[config.mk]
export PLATFORM = asap7
export DESIGN_NAME = yd_wb_arb_flat
export DESIGN_NICKNAME = d
export VERILOG_FILES = /design/src/rtl/yd_pkg.sv /design/src/rtl/yd_wb_arb_if.sv /design/src/rtl/yd_rr_pick2.sv /design/src/rtl/yd_wb_arb.sv /design/src/flat_wrapper.sv
export SDC_FILE = /design/constraint.sdc
export NUM_CORES = 1
export LEC_CHECK = 0
export BUFFER_PORTS_ARGS = -buffer_cell BUFx2_ASAP7_75t_R
export CORE_MARGIN = 0.5
export CORE_UTILIZATION = 35
export CORNER = WC
export DETAILED_ROUTE_END_ITERATION = 16
export PLACE_DENSITY = 0.6
export SYNTH_ARGS = -nofsm -noshare
export SYNTH_HDL_FRONTEND = slang
export SYNTH_HIERARCHICAL = 1
export SYNTH_MINIMUM_KEEP_SIZE = 0
export SYNTH_SLANG_ARGS = --single-unit
[constraint.sdc]
# times in ps, capacitances in fF
create_clock -name clk -period 985 [get_ports clk]
set_clock_uncertainty 5 [all_clocks]
set_input_delay 0 -clock clk [delete_from_list [all_inputs] [get_ports clk]]
set_output_delay 0 -clock clk [all_outputs]
set_load 2 [all_outputs]
[src/rtl/yd_pkg.sv]
// Shared Yduck register-file constants and the arbiter's grant record.
package yd_pkg;

    localparam int DW = 16;
    localparam int AW = 4;

    localparam logic [AW-1:0] ZE_ADDR = 4'h0;
    localparam logic [AW-1:0] DK_ADDR = 4'h1;
    localparam logic [AW-1:0] R0_ADDR = 4'h2;
    localparam logic [AW-1:0] PC_ADDR = 4'hF;

    // Index field sized for the largest legal requester count (4).
    typedef struct packed {
        logic       vld;
        logic [1:0] idx;
    } pick_t;

endpackage

[src/rtl/yd_wb_arb_if.sv]
// Requester-side write-request bundle: packed per-requester valid/addr/data and ready.
interface yd_wb_arb_if #(
    parameter int NREQ = 3,
    parameter int DW   = yd_pkg::DW,
    parameter int AW   = yd_pkg::AW
);

    logic [NREQ-1:0]    req_valid;
    logic [NREQ*AW-1:0] req_addr;
    logic [NREQ*DW-1:0] req_data;
    logic [NREQ-1:0]    req_ready;

    modport master (output req_valid, output req_addr, output req_data, input req_ready);
    modport slave  (input req_valid, input req_addr, input req_data, output req_ready);

endinterface

[src/rtl/yd_rr_pick2.sv]
// Combinational round-robin scan: up to two real grants per cycle, plus the
// address-conflict and PC-conflict masks of the requesters it had to skip.
module yd_rr_pick2
    import yd_pkg::pick_t;
#(
    parameter int            NREQ    = 3,
    parameter int            AW      = yd_pkg::AW,
    parameter logic [AW-1:0] ZE_ADDR = yd_pkg::ZE_ADDR,
    parameter logic [AW-1:0] PC_ADDR = yd_pkg::PC_ADDR
) (
    input  logic [NREQ-1:0]          valid,
    input  logic [NREQ*AW-1:0]       addr,
    input  logic [$clog2(NREQ)-1:0]  rr,
    output logic [NREQ-1:0]          grant,
    output pick_t                    g0,
    output pick_t                    g1,
    output logic [NREQ-1:0]          dup_mask,
    output logic [NREQ-1:0]          pc_mask
);

    localparam int IW = $clog2(NREQ);

    logic [1:0]    n;
    logic          pc_taken;
    logic [AW-1:0] a;
    logic [AW-1:0] first_a;
    logic [IW-1:0] idx;

    always_comb begin
        n        = '0;
        pc_taken = 1'b0;
        a        = '0;
        first_a  = '0;
        idx      = '0;
        grant    = '0;
        dup_mask = '0;
        pc_mask  = '0;
        g0       = '0;
        g1       = '0;
        for (int k = 0; k < NREQ; k++) begin
            idx = IW'((int'(rr) + k) % NREQ);
            a   = addr[idx*AW +: AW];
            if (valid[idx]) begin
                // Zero-register writes are swallowed without using a port.
                if (a == ZE_ADDR) begin
                    grant[idx] = 1'b1;
                end else if (n != 2'd2) begin
                    if (n == 2'd1 && a == first_a) begin
                        dup_mask[idx] = 1'b1;
                    end else if (a == PC_ADDR && pc_taken) begin
                        pc_mask[idx] = 1'b1;
                    end else begin
                        grant[idx] = 1'b1;
                        if (n == 2'd0) begin
                            g0.vld  = 1'b1;
                            g0.idx  = 2'(idx);
                            first_a = a;
                        end else begin
                            g1.vld = 1'b1;
                            g1.idx = 2'(idx);
                        end
                        pc_taken = pc_taken | (a == PC_ADDR);
                        n        = n + 2'd1;
                    end
                end
            end
        end
    end

endmodule

[src/rtl/yd_wb_arb.sv]
// Write-back arbiter: merges NREQ unit writes onto the register file's two write
// ports and jpc input. YD_WB_ARB_STAT_EN adds per-requester stall counters.
module yd_wb_arb
    import yd_pkg::pick_t;
#(
    parameter int            NREQ    = 3,
    parameter int            DW      = yd_pkg::DW,
    parameter int            AW      = yd_pkg::AW,
    parameter logic [AW-1:0] ZE_ADDR = yd_pkg::ZE_ADDR,
    parameter logic [AW-1:0] PC_ADDR = yd_pkg::PC_ADDR
) (
    input  logic          clk,
    input  logic          rst,
    yd_wb_arb_if.slave    req,
    input  logic          flush,
    input  logic          hold,
    output logic          we0,
    output logic [AW-1:0] waddr0,
    output logic [DW-1:0] din0,
    output logic          we1,
    output logic [AW-1:0] waddr1,
    output logic [DW-1:0] din1,
    output logic          jpc
`ifdef YD_WB_ARB_STAT_EN
    ,
    input  logic [1:0]    stat_sel,
    output logic [15:0]   stat_cnt
`endif
);

    localparam int IW = $clog2(NREQ);

    logic [IW-1:0]   rr_q, rr_d;
    logic            we0_q, we0_d, we1_q, we1_d, jpc_q, jpc_d;
    logic [AW-1:0]   waddr0_q, waddr0_d, waddr1_q, waddr1_d;
    logic [DW-1:0]   din0_q, din0_d, din1_q, din1_d;
    logic            pc_wr;
    logic [NREQ-1:0] grant, dup_mask, pc_mask;
    pick_t           g0, g1;

    yd_rr_pick2 #(
        .NREQ    (NREQ),
        .AW      (AW),
        .ZE_ADDR (ZE_ADDR),
        .PC_ADDR (PC_ADDR)
    ) u_pick (
        .valid    (req.req_valid),
        .addr     (req.req_addr),
        .rr       (rr_q),
        .grant    (grant),
        .g0       (g0),
        .g1       (g1),
        .dup_mask (dup_mask),
        .pc_mask  (pc_mask)
    );

    // Conflict masks are kept on the picker boundary for debug visibility only.
    logic unused_masks;
    assign unused_masks = ^{dup_mask, pc_mask};

    assign req.req_ready = grant & {NREQ{~(flush | rst)}};

    always_comb begin
        rr_d     = rr_q;
        we0_d    = 1'b0;
        we1_d    = 1'b0;
        waddr0_d = waddr0_q;
        din0_d   = din0_q;
        waddr1_d = waddr1_q;
        din1_d   = din1_q;
        pc_wr    = 1'b0;
        // A flush kills this cycle's grants and freezes the rotation.
        if (!flush) begin
            if (g0.vld) begin
                we0_d    = 1'b1;
                waddr0_d = req.req_addr[g0.idx*AW +: AW];
                din0_d   = req.req_data[g0.idx*DW +: DW];
                rr_d     = IW'((int'(g0.idx) + 1) % NREQ);
            end
            if (g1.vld) begin
                we1_d    = 1'b1;
                waddr1_d = req.req_addr[g1.idx*AW +: AW];
                din1_d   = req.req_data[g1.idx*DW +: DW];
                rr_d     = IW'((int'(g1.idx) + 1) % NREQ);
            end
            pc_wr = (we0_d && waddr0_d == PC_ADDR) || (we1_d && waddr1_d == PC_ADDR);
        end
        jpc_d = pc_wr | hold;
    end

    always_ff @(posedge clk) begin
        if (rst) begin
            rr_q     <= '0;
            we0_q    <= 1'b0;
            we1_q    <= 1'b0;
            waddr0_q <= '0;
            din0_q   <= '0;
            waddr1_q <= '0;
            din1_q   <= '0;
            jpc_q    <= 1'b0;
        end else begin
            rr_q     <= rr_d;
            we0_q    <= we0_d;
            we1_q    <= we1_d;
            waddr0_q <= waddr0_d;
            din0_q   <= din0_d;
            waddr1_q <= waddr1_d;
            din1_q   <= din1_d;
            jpc_q    <= jpc_d;
        end
    end

    assign we0    = we0_q;
    assign waddr0 = waddr0_q;
    assign din0   = din0_q;
    assign we1    = we1_q;
    assign waddr1 = waddr1_q;
    assign din1   = din1_q;
    assign jpc    = jpc_q;

`ifdef YD_WB_ARB_STAT_EN
    logic [NREQ-1:0][15:0] stall_q, stall_d;

    always_comb begin
        stall_d = stall_q;
        for (int i = 0; i < NREQ; i++) begin
            if (req.req_valid[i] && !req.req_ready[i] && !flush && stall_q[i] != 16'hFFFF)
                stall_d[i] = stall_q[i] + 16'd1;
        end
    end

    always_ff @(posedge clk) begin
        if (rst) stall_q <= '0;
        else     stall_q <= stall_d;
    end

    assign stat_cnt = (32'(stat_sel) < NREQ) ? stall_q[stat_sel] : 16'h0;
`endif

endmodule
[src/flat_wrapper.sv]
// flat-port wrapper written by rule: the top's interface ports become plain ports
module yd_wb_arb_flat import yd_pkg::pick_t;
#(
    parameter int            NREQ    = 3,
    parameter int            DW      = yd_pkg::DW,
    parameter int            AW      = yd_pkg::AW,
    parameter logic [AW-1:0] ZE_ADDR = yd_pkg::ZE_ADDR,
    parameter logic [AW-1:0] PC_ADDR = yd_pkg::PC_ADDR
)
  (clk, rst, flush, hold, we0, waddr0, din0, we1, waddr1, din1, jpc, req_req_valid, req_req_addr, req_req_data, req_req_ready);
  yd_wb_arb_if #(.NREQ(NREQ), .DW(DW), .AW(AW)) req_i ();
  input  logic clk;
  input  logic rst;
  input  logic flush;
  input  logic hold;
  output logic we0;
  output logic [AW-1:0] waddr0;
  output logic [DW-1:0] din0;
  output logic we1;
  output logic [AW-1:0] waddr1;
  output logic [DW-1:0] din1;
  output logic jpc;
  input wire logic [$bits(req_i.req_valid)-1:0] req_req_valid;
  input wire logic [$bits(req_i.req_addr)-1:0] req_req_addr;
  input wire logic [$bits(req_i.req_data)-1:0] req_req_data;
  output wire logic [$bits(req_i.req_ready)-1:0] req_req_ready;
  assign req_i.req_valid = req_req_valid;
  assign req_i.req_addr = req_req_addr;
  assign req_i.req_data = req_req_data;
  assign req_req_ready = req_i.req_ready;
  yd_wb_arb #(.NREQ(NREQ), .DW(DW), .AW(AW), .ZE_ADDR(ZE_ADDR), .PC_ADDR(PC_ADDR)) u_core (.clk(clk), .rst(rst), .req(req_i), .flush(flush), .hold(hold), .we0(we0), .waddr0(waddr0), .din0(din0), .we1(we1), .waddr1(waddr1), .din1(din1), .jpc(jpc));
endmodule
==> results.yml, run 1 <==
status:
  status: "completed"
layout:
  final_nets: 771
  antennaDiodeCount: 0
  area_growth_pct: 18.74
  stdcell_area_um2: 77.49
  drive_gt1_share_pct: 52.77
power:
  pwr-share-seq_pct: 15.6
  power_density_nw_per_um2: 6194
  intPower_uw: 265.3
  ir_worst_vdd_mv: 1.683
  p_comb_share_pct: 77.8
  p_clk_share_pct: 6.7
  switching_share_pct: 44.54
  p_leak_nw: 913.9
  power_switching_uw: 213.8
clock_tree:
  cts_sinks: 45
  cts_resized: 0
  clk_pin_slew_worst_paths_ps: 43
  cts_tree: "built"
  cts-buffers-inserted: 5
  postCtsHoldBufs: 67
  post_cts.repair.setup_buffers: 0
  cts-htree-levels: 2
  clkLatencyLatePin_ps: 85
  clock_path_buffers: 2
  ctsRootBufferMaster: "BUFx4"
synth:
  syn_inst: 571
  syn_area_um2: 65.26
  ys_warn_count: 34
  avgSynthCellArea_um2: 0.1143
worst_hold_path:
  hold_class: "input port to flop"
floorplan:
  start_util_pct: 35.52
  row_count: 50
  die-height_um: 14.65
  die_x_um: 14.65
  num_io_pins: 113
  core_area_um2: 183.7
  die-area_um2: 214.7
critical_path:
  path_max_fanout: 24
  path_cells: "INVx2 > BUFx3 > NAND2x1 > OA211x2 > AO21x1 > AND5x1 > OR4x1 > OR5x1 > OA211x2 > OA21x2 > AO21x1 > INVx1 > AND2x2 > AO22x1 > AND5x1 > AO21x2"
  crit_path_start_kind: "flop"
  endpoint_kind: "flop"
  critical_path_class: "flop to flop"
  crit_required_ps: 1048
  worst-path-buf-inv: 3
  critical-path-top-delay-family: "simple AND/OR/NAND/NOR gates"
  slowest_stage: "DFFHQNx1"
  cp.arrival_ps: 993
  slowest_delay_ps: 96
grt:
  track_usage_pct: 9.659
  overflow: 0
  grt_max_degree: 42
  grt_pass1_vias: 5334
  grt_pass1_wl_um: 2661
timing:
  relSlewSlack_pct: 35.63
  worst_pin_slew_ps: 206.0
  min_period_ps: 929.8
  setup_viol: 0
  finalSetupTns_ps: 0
  rsz0062_at_grt: "false"
  hold_viol: 0
  clock.fmax_mhz: 1076
  finalCritPeriodShare_pct: 94.39
  slew_violations: 0
detailed_routing:
  drt-total-wl_um: 1759
  ant_nets: 0
  dr.first_iter.drc_count: 282
  wl_per_cell_um: 2.185
  viasPerCell: 7.497
  drc: 0
  vias: 6035
  dr.pass1.iters: 4
job:
  maxCapViolations: 0
placement:
  port_buffers: 112
  placed_area_um2: 71.41
  gp_congestion: 0.5814
  hpwl_um: 1297
[final timing paths]
path / slack [ps] / to / from / cells past startpoint
max: 55 / u_core/jpc / u_core/rr_q[1] / 16
min: 0.3 / u_core/we0 / rst / 4
max reg2reg: 55 / u_core/jpc / u_core/rr_q[1] / 16
min reg2reg: 100 / u_core/waddr1[3] / u_core/waddr1[3] / 2
[per-stage QoR]
stage	power [mW]	instances	setup slack (ps)	utilization, %	hold WS [ps]
finish	0.4800	805	55.23	42.18	0.3412
detailed placement	0.4337	729	66.28	38.87	30.83
CTS	0.4773	804	62.19	42.14	0.03798
global route	0.4985	805	27.82	42.18	0.09448
global placement	0.4316	729	73.49	38.87	29.33
floorplan	0.4051	570	125.7	-	-10.14
[cell type report]
type | instances | area, um^2
clock buffer | 6 | 0.9477
clock inverter | 2 | 0.1750
fill | 934 | 106.2
inverter | 63 | 2.901
multi-input combinational | 394 | 43.19
sequential | 45 | 13.12
tap | 100 | 2.916
timing repair buffer | 195 | 14.24
[layer usage]
metal / vias up / routed length [um] / track usage [%]
M7: - / 0 / 0
M6: 0 / 0 / 0
M4: 69 / 180 / 2.050
M1: 2320 / - / -
M5: 0 / 49 / 1.704
M3: 455 / 837 / 19.22
M2: 3191 / 692 / 23.74
[sequential cells by signal, indices dropped and copies added (netlist names)]
| register | count |
|---|---|
| u_core/din0 | 16 |
| u_core/din1 | 16 |
| u_core/jpc | 1 |
| u_core/rr_q | 2 |
| u_core/waddr0 | 4 |
| u_core/waddr1 | 4 |
| u_core/we0 | 1 |
| u_core/we1 | 1 |
[tightest hold or removal path, cell delays in order]
cell    delay, ps
BUFx2          19
BUFx2          29
NOR2x1         30
AND2x2         38
[power by group through the flow]
stage	registers (mW)	logic [mW]	clock network [mW]
2_1_floorplan	0.0765	0.329	0
3_3_place_gp	0.0769	0.355	0
3_5_place_dp	0.0770	0.357	0
4_1_cts	0.0748	0.370	0.0321
5_1_grt	0.0754	0.390	0.0335
6_report	0.0748	0.373	0.0320
[cells in the final DEF, fill, tap and decap left out, drive strengths merged, types with 8 or more instances in the layout]
master  count
AO211      19
NAND2      24
BUF       201
OA211      43
INV        65
OA21        9
AO221      37
DFFHQN     45
AO21       79
AOI21      13
AND3       26
OR3         8
AND2       80
Power figures use the tool's default switching activity.
==> inputs of run 2 (changes only) <==
==> constraint.sdc (replaced) <==
# times in ps, capacitances in fF
create_clock -name clk -period 985 [get_ports clk]
set_clock_uncertainty 5 [all_clocks]
set_input_delay 98.5 -clock clk [delete_from_list [all_inputs] [get_ports clk]]
set_output_delay 98.5 -clock clk [all_outputs]
set_load 2 [all_outputs]
==> run 2 against run 1 <==
- sequential share of layout area up 1.1 points
- worst setup slack got worse by 5.4 ps
- power shrank 2.5%
- worst hold slack improved by 28 ps
- final cell count shrank 8.4%
- critical path depth rose by 2
- non-clock buffer count shrank 68
- die area unchanged
- flip-flop and latch count unchanged
- clock power rose by 3%
- wire length down 2.8%
- cell area shrank 6.3%
==> results.yml, run 2 (same netlist as run 1, synthesis figures left out) <==
status:
  status: "completed"
critical_path:
  endpoint_kind: "flop"
  path_cells: "INVx2 > INVx2 > BUFx3 > AO211x2 > AOI22x1 > OA211x2 > OR3x1 > AO221x1 > INVx1 > OA21x2 > AO21x1 > BUFx2 > AND2x2 > AO21x1 > AND2x2 > OR2x2 > AND5x1 > AO21x2"
  cp.arrival_ps: 998
  rr_endpoint: "u_core/jpc"
  slowest_stage: "DFFHQNx1"
  critical_path_class: "flop to flop"
  crit_required_ps: 1048
  rr_worst_depth: 18
  r2r-start: "u_core/rr_q[1]"
  critPathLaunch: "u_core/rr_q[1]"
  path_max_fanout: 22
  slowest_delay_ps: 96
  crit_path_start_kind: "flop"
  critical-path-top-delay-family: "compound AO/OA/AOI/OAI gates"
  reg2reg_slack_ps: 50
  worst-path-buf-inv: 5
power:
  power_density_nw_per_um2: 6450
  p_leak_nw: 848.7
  ir_worst_vdd_mv: 1.802
  total_power_uw: 468.2
clock_tree:
  postCtsHoldBufs: 0
  clkLatencyLatePin_ps: 86
  cts_tree: "built"
  clk_pin_slew_worst_paths_ps: 45
  cts_sinks: 45
  cts-buffers-inserted: 5
  clock_path_buffers: 2
  post_cts.repair.setup_buffers: 0
  cts-htree-levels: 2
  ctsRootBufferMaster: "BUFx4"
  cts_resized: 0
grt:
  grt_max_degree: 42
  grt_pass1_vias: 5197
  grt_pass1_wl_um: 2596
  track_usage_pct: 9.449
  overflow: 0
floorplan:
  die_x_um: 14.65
  die-area_um2: 214.7
  start_util_pct: 35.52
  core_area_um2: 183.7
  die-height_um: 14.65
  num_io_pins: 113
  row_count: 50
worst_hold_path:
  min_from: "rst"
  hold_class: "input port to flop"
  holdPathStages: 2
  min_to: "u_core/waddr1[0]"
timing:
  slew_violations: 0
  setup_viol: 0
  clock.fmax_mhz: 1069
  fin_ws_ps: 49.78
  hold_viol: 0
  worst_pin_slew_ps: 211.0
  finalCritPeriodShare_pct: 94.95
  min_period_ps: 935.2
  finalSetupTns_ps: 0
  rsz0062_at_grt: "false"
  relSlewSlack_pct: 34.05
placement:
  port_buffers: 112
  gp_congestion: 0.5811
  dp_slack_ps: 65.37
  hpwl_um: 1299
detailed_routing:
  drc: 0
  ant_nets: 0
  dr.first_iter.drc_count: 228
  vias: 5651
  dr.pass1.iters: 4
  drt-total-wl_um: 1710
  wl_per_cell_um: 2.320
  viasPerCell: 7.668
layout:
  final_nets: 703
  final_common_cell: "BUFx2"
  drive_gt1_share_pct: 47.72
  layout_common_cells: "BUFx2, AO21x1, AND2x2, INVx1, DFFHQNx1"
  antennaDiodeCount: 0
  area_growth_pct: 11.24
job:
  maxCapViolations: 0
[run 2: cell count changes in the layout (fill, tap and decap cells not counted), sizes merged]
cell  change
BUF      -68
[run 2: routing by layer]
layer | track usage [%] | vias to the layer above | routed length, um
M1 | - | 2184 | -
M2 | 22.33 | 3012 | 685
M3 | 19.30 | 389 | 807
M4 | 2.684 | 66 | 172
M5 | 1.297 | 0 | 44
M6 | 0 | 0 | 0
M7 | 0 | - | 0
[run 2: how the worst max path moves through the flow]
stage / depth (start not counted) / slack (ps) / end
2_1_floorplan: 18 / 126 / u_core/jpc
3_3_place_gp: 16 / 74 / u_core/jpc
3_5_place_dp: 18 / 65 / u_core/jpc
4_1_cts: 13 / 57 / req_req_ready[0]
5_1_grt: 18 / 23 / u_core/jpc
6_report: 18 / 50 / u_core/jpc
[run 2: area by class of cell]
class	count	area, um^2
clock inverter	2	0.2333
fill	959	111.1
timing repair buffer	127	9.287
inverter	63	2.901
sequential	45	13.12
multi-input combinational	394	43.19
clock buffer	6	0.9477
tap	100	2.916
[run 2: report_power, final]
group          internal, mW  leakage [nW]  switching, mW
Combinational         0.169           701          0.191
Sequential           0.0704           125        0.00420
Clock                0.0165          22.4         0.0166
Total                 0.256           849          0.211
[run 2: metrics by stage]
step | area [um^2] | std cells | hold WS, ps | util (%)
3_3_place_gp | 71.41 | 729 | 102.0 | 38.87
4_1_cts | 72.59 | 737 | 26.35 | 39.52
5_1_grt | 72.59 | 737 | 25.98 | 39.52
6_report | 72.59 | 737 | 28.40 | 39.52
2_1_floorplan | 65.22 | 570 | 88.36 | -
3_5_place_dp | 71.41 | 729 | 101.5 | 38.87
==> inputs of run 3 (changes only) <==
CORE_MARGIN = 1   (was 0.5)
CTS_CLUSTER_DIAMETER = 5   (was not set)
==> run 3 against run 2 <==
- combinational power hardly changed
- final cell count unchanged
- register-to-register slack worse by 13 ps
- first-iteration DRC count is 1.8% higher
- flip-flop and latch count is the same
- worst hold slack worse by 4.7 ps
- sequential share of layout area hardly changed
- critical path depth shrank 1
- worst setup slack lost 13 ps
- utilization about the same
- maximum frequency shrank 1.4%
==> results.yml, run 3 (same netlist as run 1, synthesis figures left out) <==
status:
  status: "completed"
layout:
  final_common_cell: "BUFx2"
  antennaDiodeCount: 0
  area_growth_pct: 11.30
  fillers: 968
  final_nets: 703
  layout_common_cells: "BUFx2, AO21x1, AND2x2, INVx1, DFFHQNx1"
  drive_gt1_share_pct: 47.72
critical_path:
  critPathLaunch: "u_core/rr_q[1]"
  path_max_fanout: 33
  rr_endpoint: "u_core/jpc"
  r2r-start: "u_core/rr_q[1]"
  crit_end: "u_core/jpc"
  reg2reg_slack_ps: 36
  crit_required_ps: 1054
  cp.arrival_ps: 1018
  crit_path_start_kind: "flop"
  critical_path_class: "flop to flop"
  endpoint_kind: "flop"
  rr_worst_depth: 17
timing:
  relSlewSlack_pct: 38.16
  clock.fmax_mhz: 1054
  finalSetupTns_ps: 0
  finalCritPeriodShare_pct: 96.31
  whs_ps: 23.67
  hold_viol: 0
  slew_violations: 0
  min_period_ps: 948.7
  rsz0062_at_grt: "false"
  setup_viol: 0
  worst_pin_slew_ps: 197.9
  fin_ws_ps: 36.34
placement:
  hpwl_um: 1378
  gp_congestion: 0.5782
  port_buffers: 112
  dp_slack_ps: 58.32
floorplan:
  start_util_pct: 35.52
  die_x_um: 15.65
  die-area_um2: 245.0
  row_count: 50
  die-height_um: 15.65
  num_io_pins: 113
  core_area_um2: 183.7
clock_tree:
  cts_tree: "built"
  post_cts.repair.setup_buffers: 0
  cts-htree-levels: 2
  cts_resized: 0
  ctsRootBufferMaster: "BUFx4"
  cts_sinks: 45
  clk_pin_slew_worst_paths_ps: 49
  clkLatencyLatePin_ps: 88
  clock_path_buffers: 2
  cts-buffers-inserted: 5
  postCtsHoldBufs: 0
detailed_routing:
  wl_m3_um: 832
  ant_nets: 0
  dr.pass1.iters: 4
  vias: 5764
  wl_m2_um: 672
  dr.first_iter.drc_count: 232
  viasPerCell: 7.821
  wl_m4_um: 192
  wl_per_cell_um: 2.399
  drt-total-wl_um: 1768
  drc: 0
power:
  switching_share_pct: 45.78
  power_density_nw_per_um2: 6370
  power_switching_uw: 211.8
  ir_worst_vdd_mv: 1.326
  pwr-share-seq_pct: 16.1
  p_leak_nw: 843.9
  p_clk_share_pct: 5.8
  intPower_uw: 250.0
  p_comb_share_pct: 78.1
grt:
  grtUsagem4_pct: 2.496
  use_m2_pct: 19.68
  grtUsagem3_pct: 16.95
  grt-busiest-layer: "M2"
  grt_pass1_vias: 5300
  overflow: 0
  grt_pass1_wl_um: 2686
  track_usage_pct: 8.473
  grt_max_degree: 42
worst_hold_path:
  hold_class: "input port to flop"
  min_from: "rst"
job:
  maxCapViolations: 0
## run 3: changes by cell type in the layout (fill, tap and decap cells not counted), sizes merged
cell     previous run  this run
BUF               133       132
CKINVDC             0         1
## run 3: routing by layer
metal	share of wire, %	vias to the layer above
M2	38	3023
M5	3.8	2
M1	-	2184
M4	11	84
M3	47	469
M6	0	2
M7	0.11	-
## run 3: worst min-delay path by stage
stage | end | depth (start not counted) | slack (ps)
4_1_cts | u_core/waddr1[0] | 2 | 23
3_5_place_dp | u_core/waddr1[3] | 2 | 101
2_1_floorplan | u_core/waddr1[0] | 1 | 88
5_1_grt | u_core/waddr1[0] | 2 | 21
6_report | u_core/waddr1[0] | 2 | 24
3_3_place_gp | u_core/waddr1[3] | 2 | 101
## run 3: worst max-delay path: stages (launching register included)
cell	delay [ps]
DFFHQNx1	99
INVx2	36
BUFx5	68
AND2x2	52
AOI211x1	38
AO21x1	55
AND4x1	79
AOI211x1	43
AND3x1	46
OAI21x1	22
AOI21x1	17
AO21x1	59
INVx2	35
AND2x2	80
AO221x1	70
AND4x1	53
AO32x1	37
AO21x2	27
## run 3: layout make-up
class	count	area [um^2]	area share [%]
clock buffers	5	0.5103	0.7025
clock inverters	3	0.5832	0.8029
inverters	63	2.901	3.994
multi-input cells	394	43.19	59.45
flip-flops and latches	45	13.12	18.07
well taps	100	2.916	4.014
repair buffers	127	9.419	12.97
## run 3: through the flow
step	utilization, %	power, mW	area, um^2	cells
after global routing	39.54	0.4815	72.64	737
final	39.54	0.4627	72.64	737
after global placement	38.94	0.4332	71.54	729
after floorplan	-	0.4051	65.22	570
after detailed placement	38.94	0.4354	71.54	729
after CTS	39.54	0.4612	72.64	737
## run 3: power groups by stage
stage	clock network (mW)	registers, mW	logic, mW
3_3_place_gp	0	0.0769	0.356
4_1_cts	0.0268	0.0747	0.360
5_1_grt	0.0281	0.0754	0.378
6_report	0.0267	0.0747	0.361
3_5_place_dp	0	0.0769	0.358
2_1_floorplan	0	0.0765	0.329
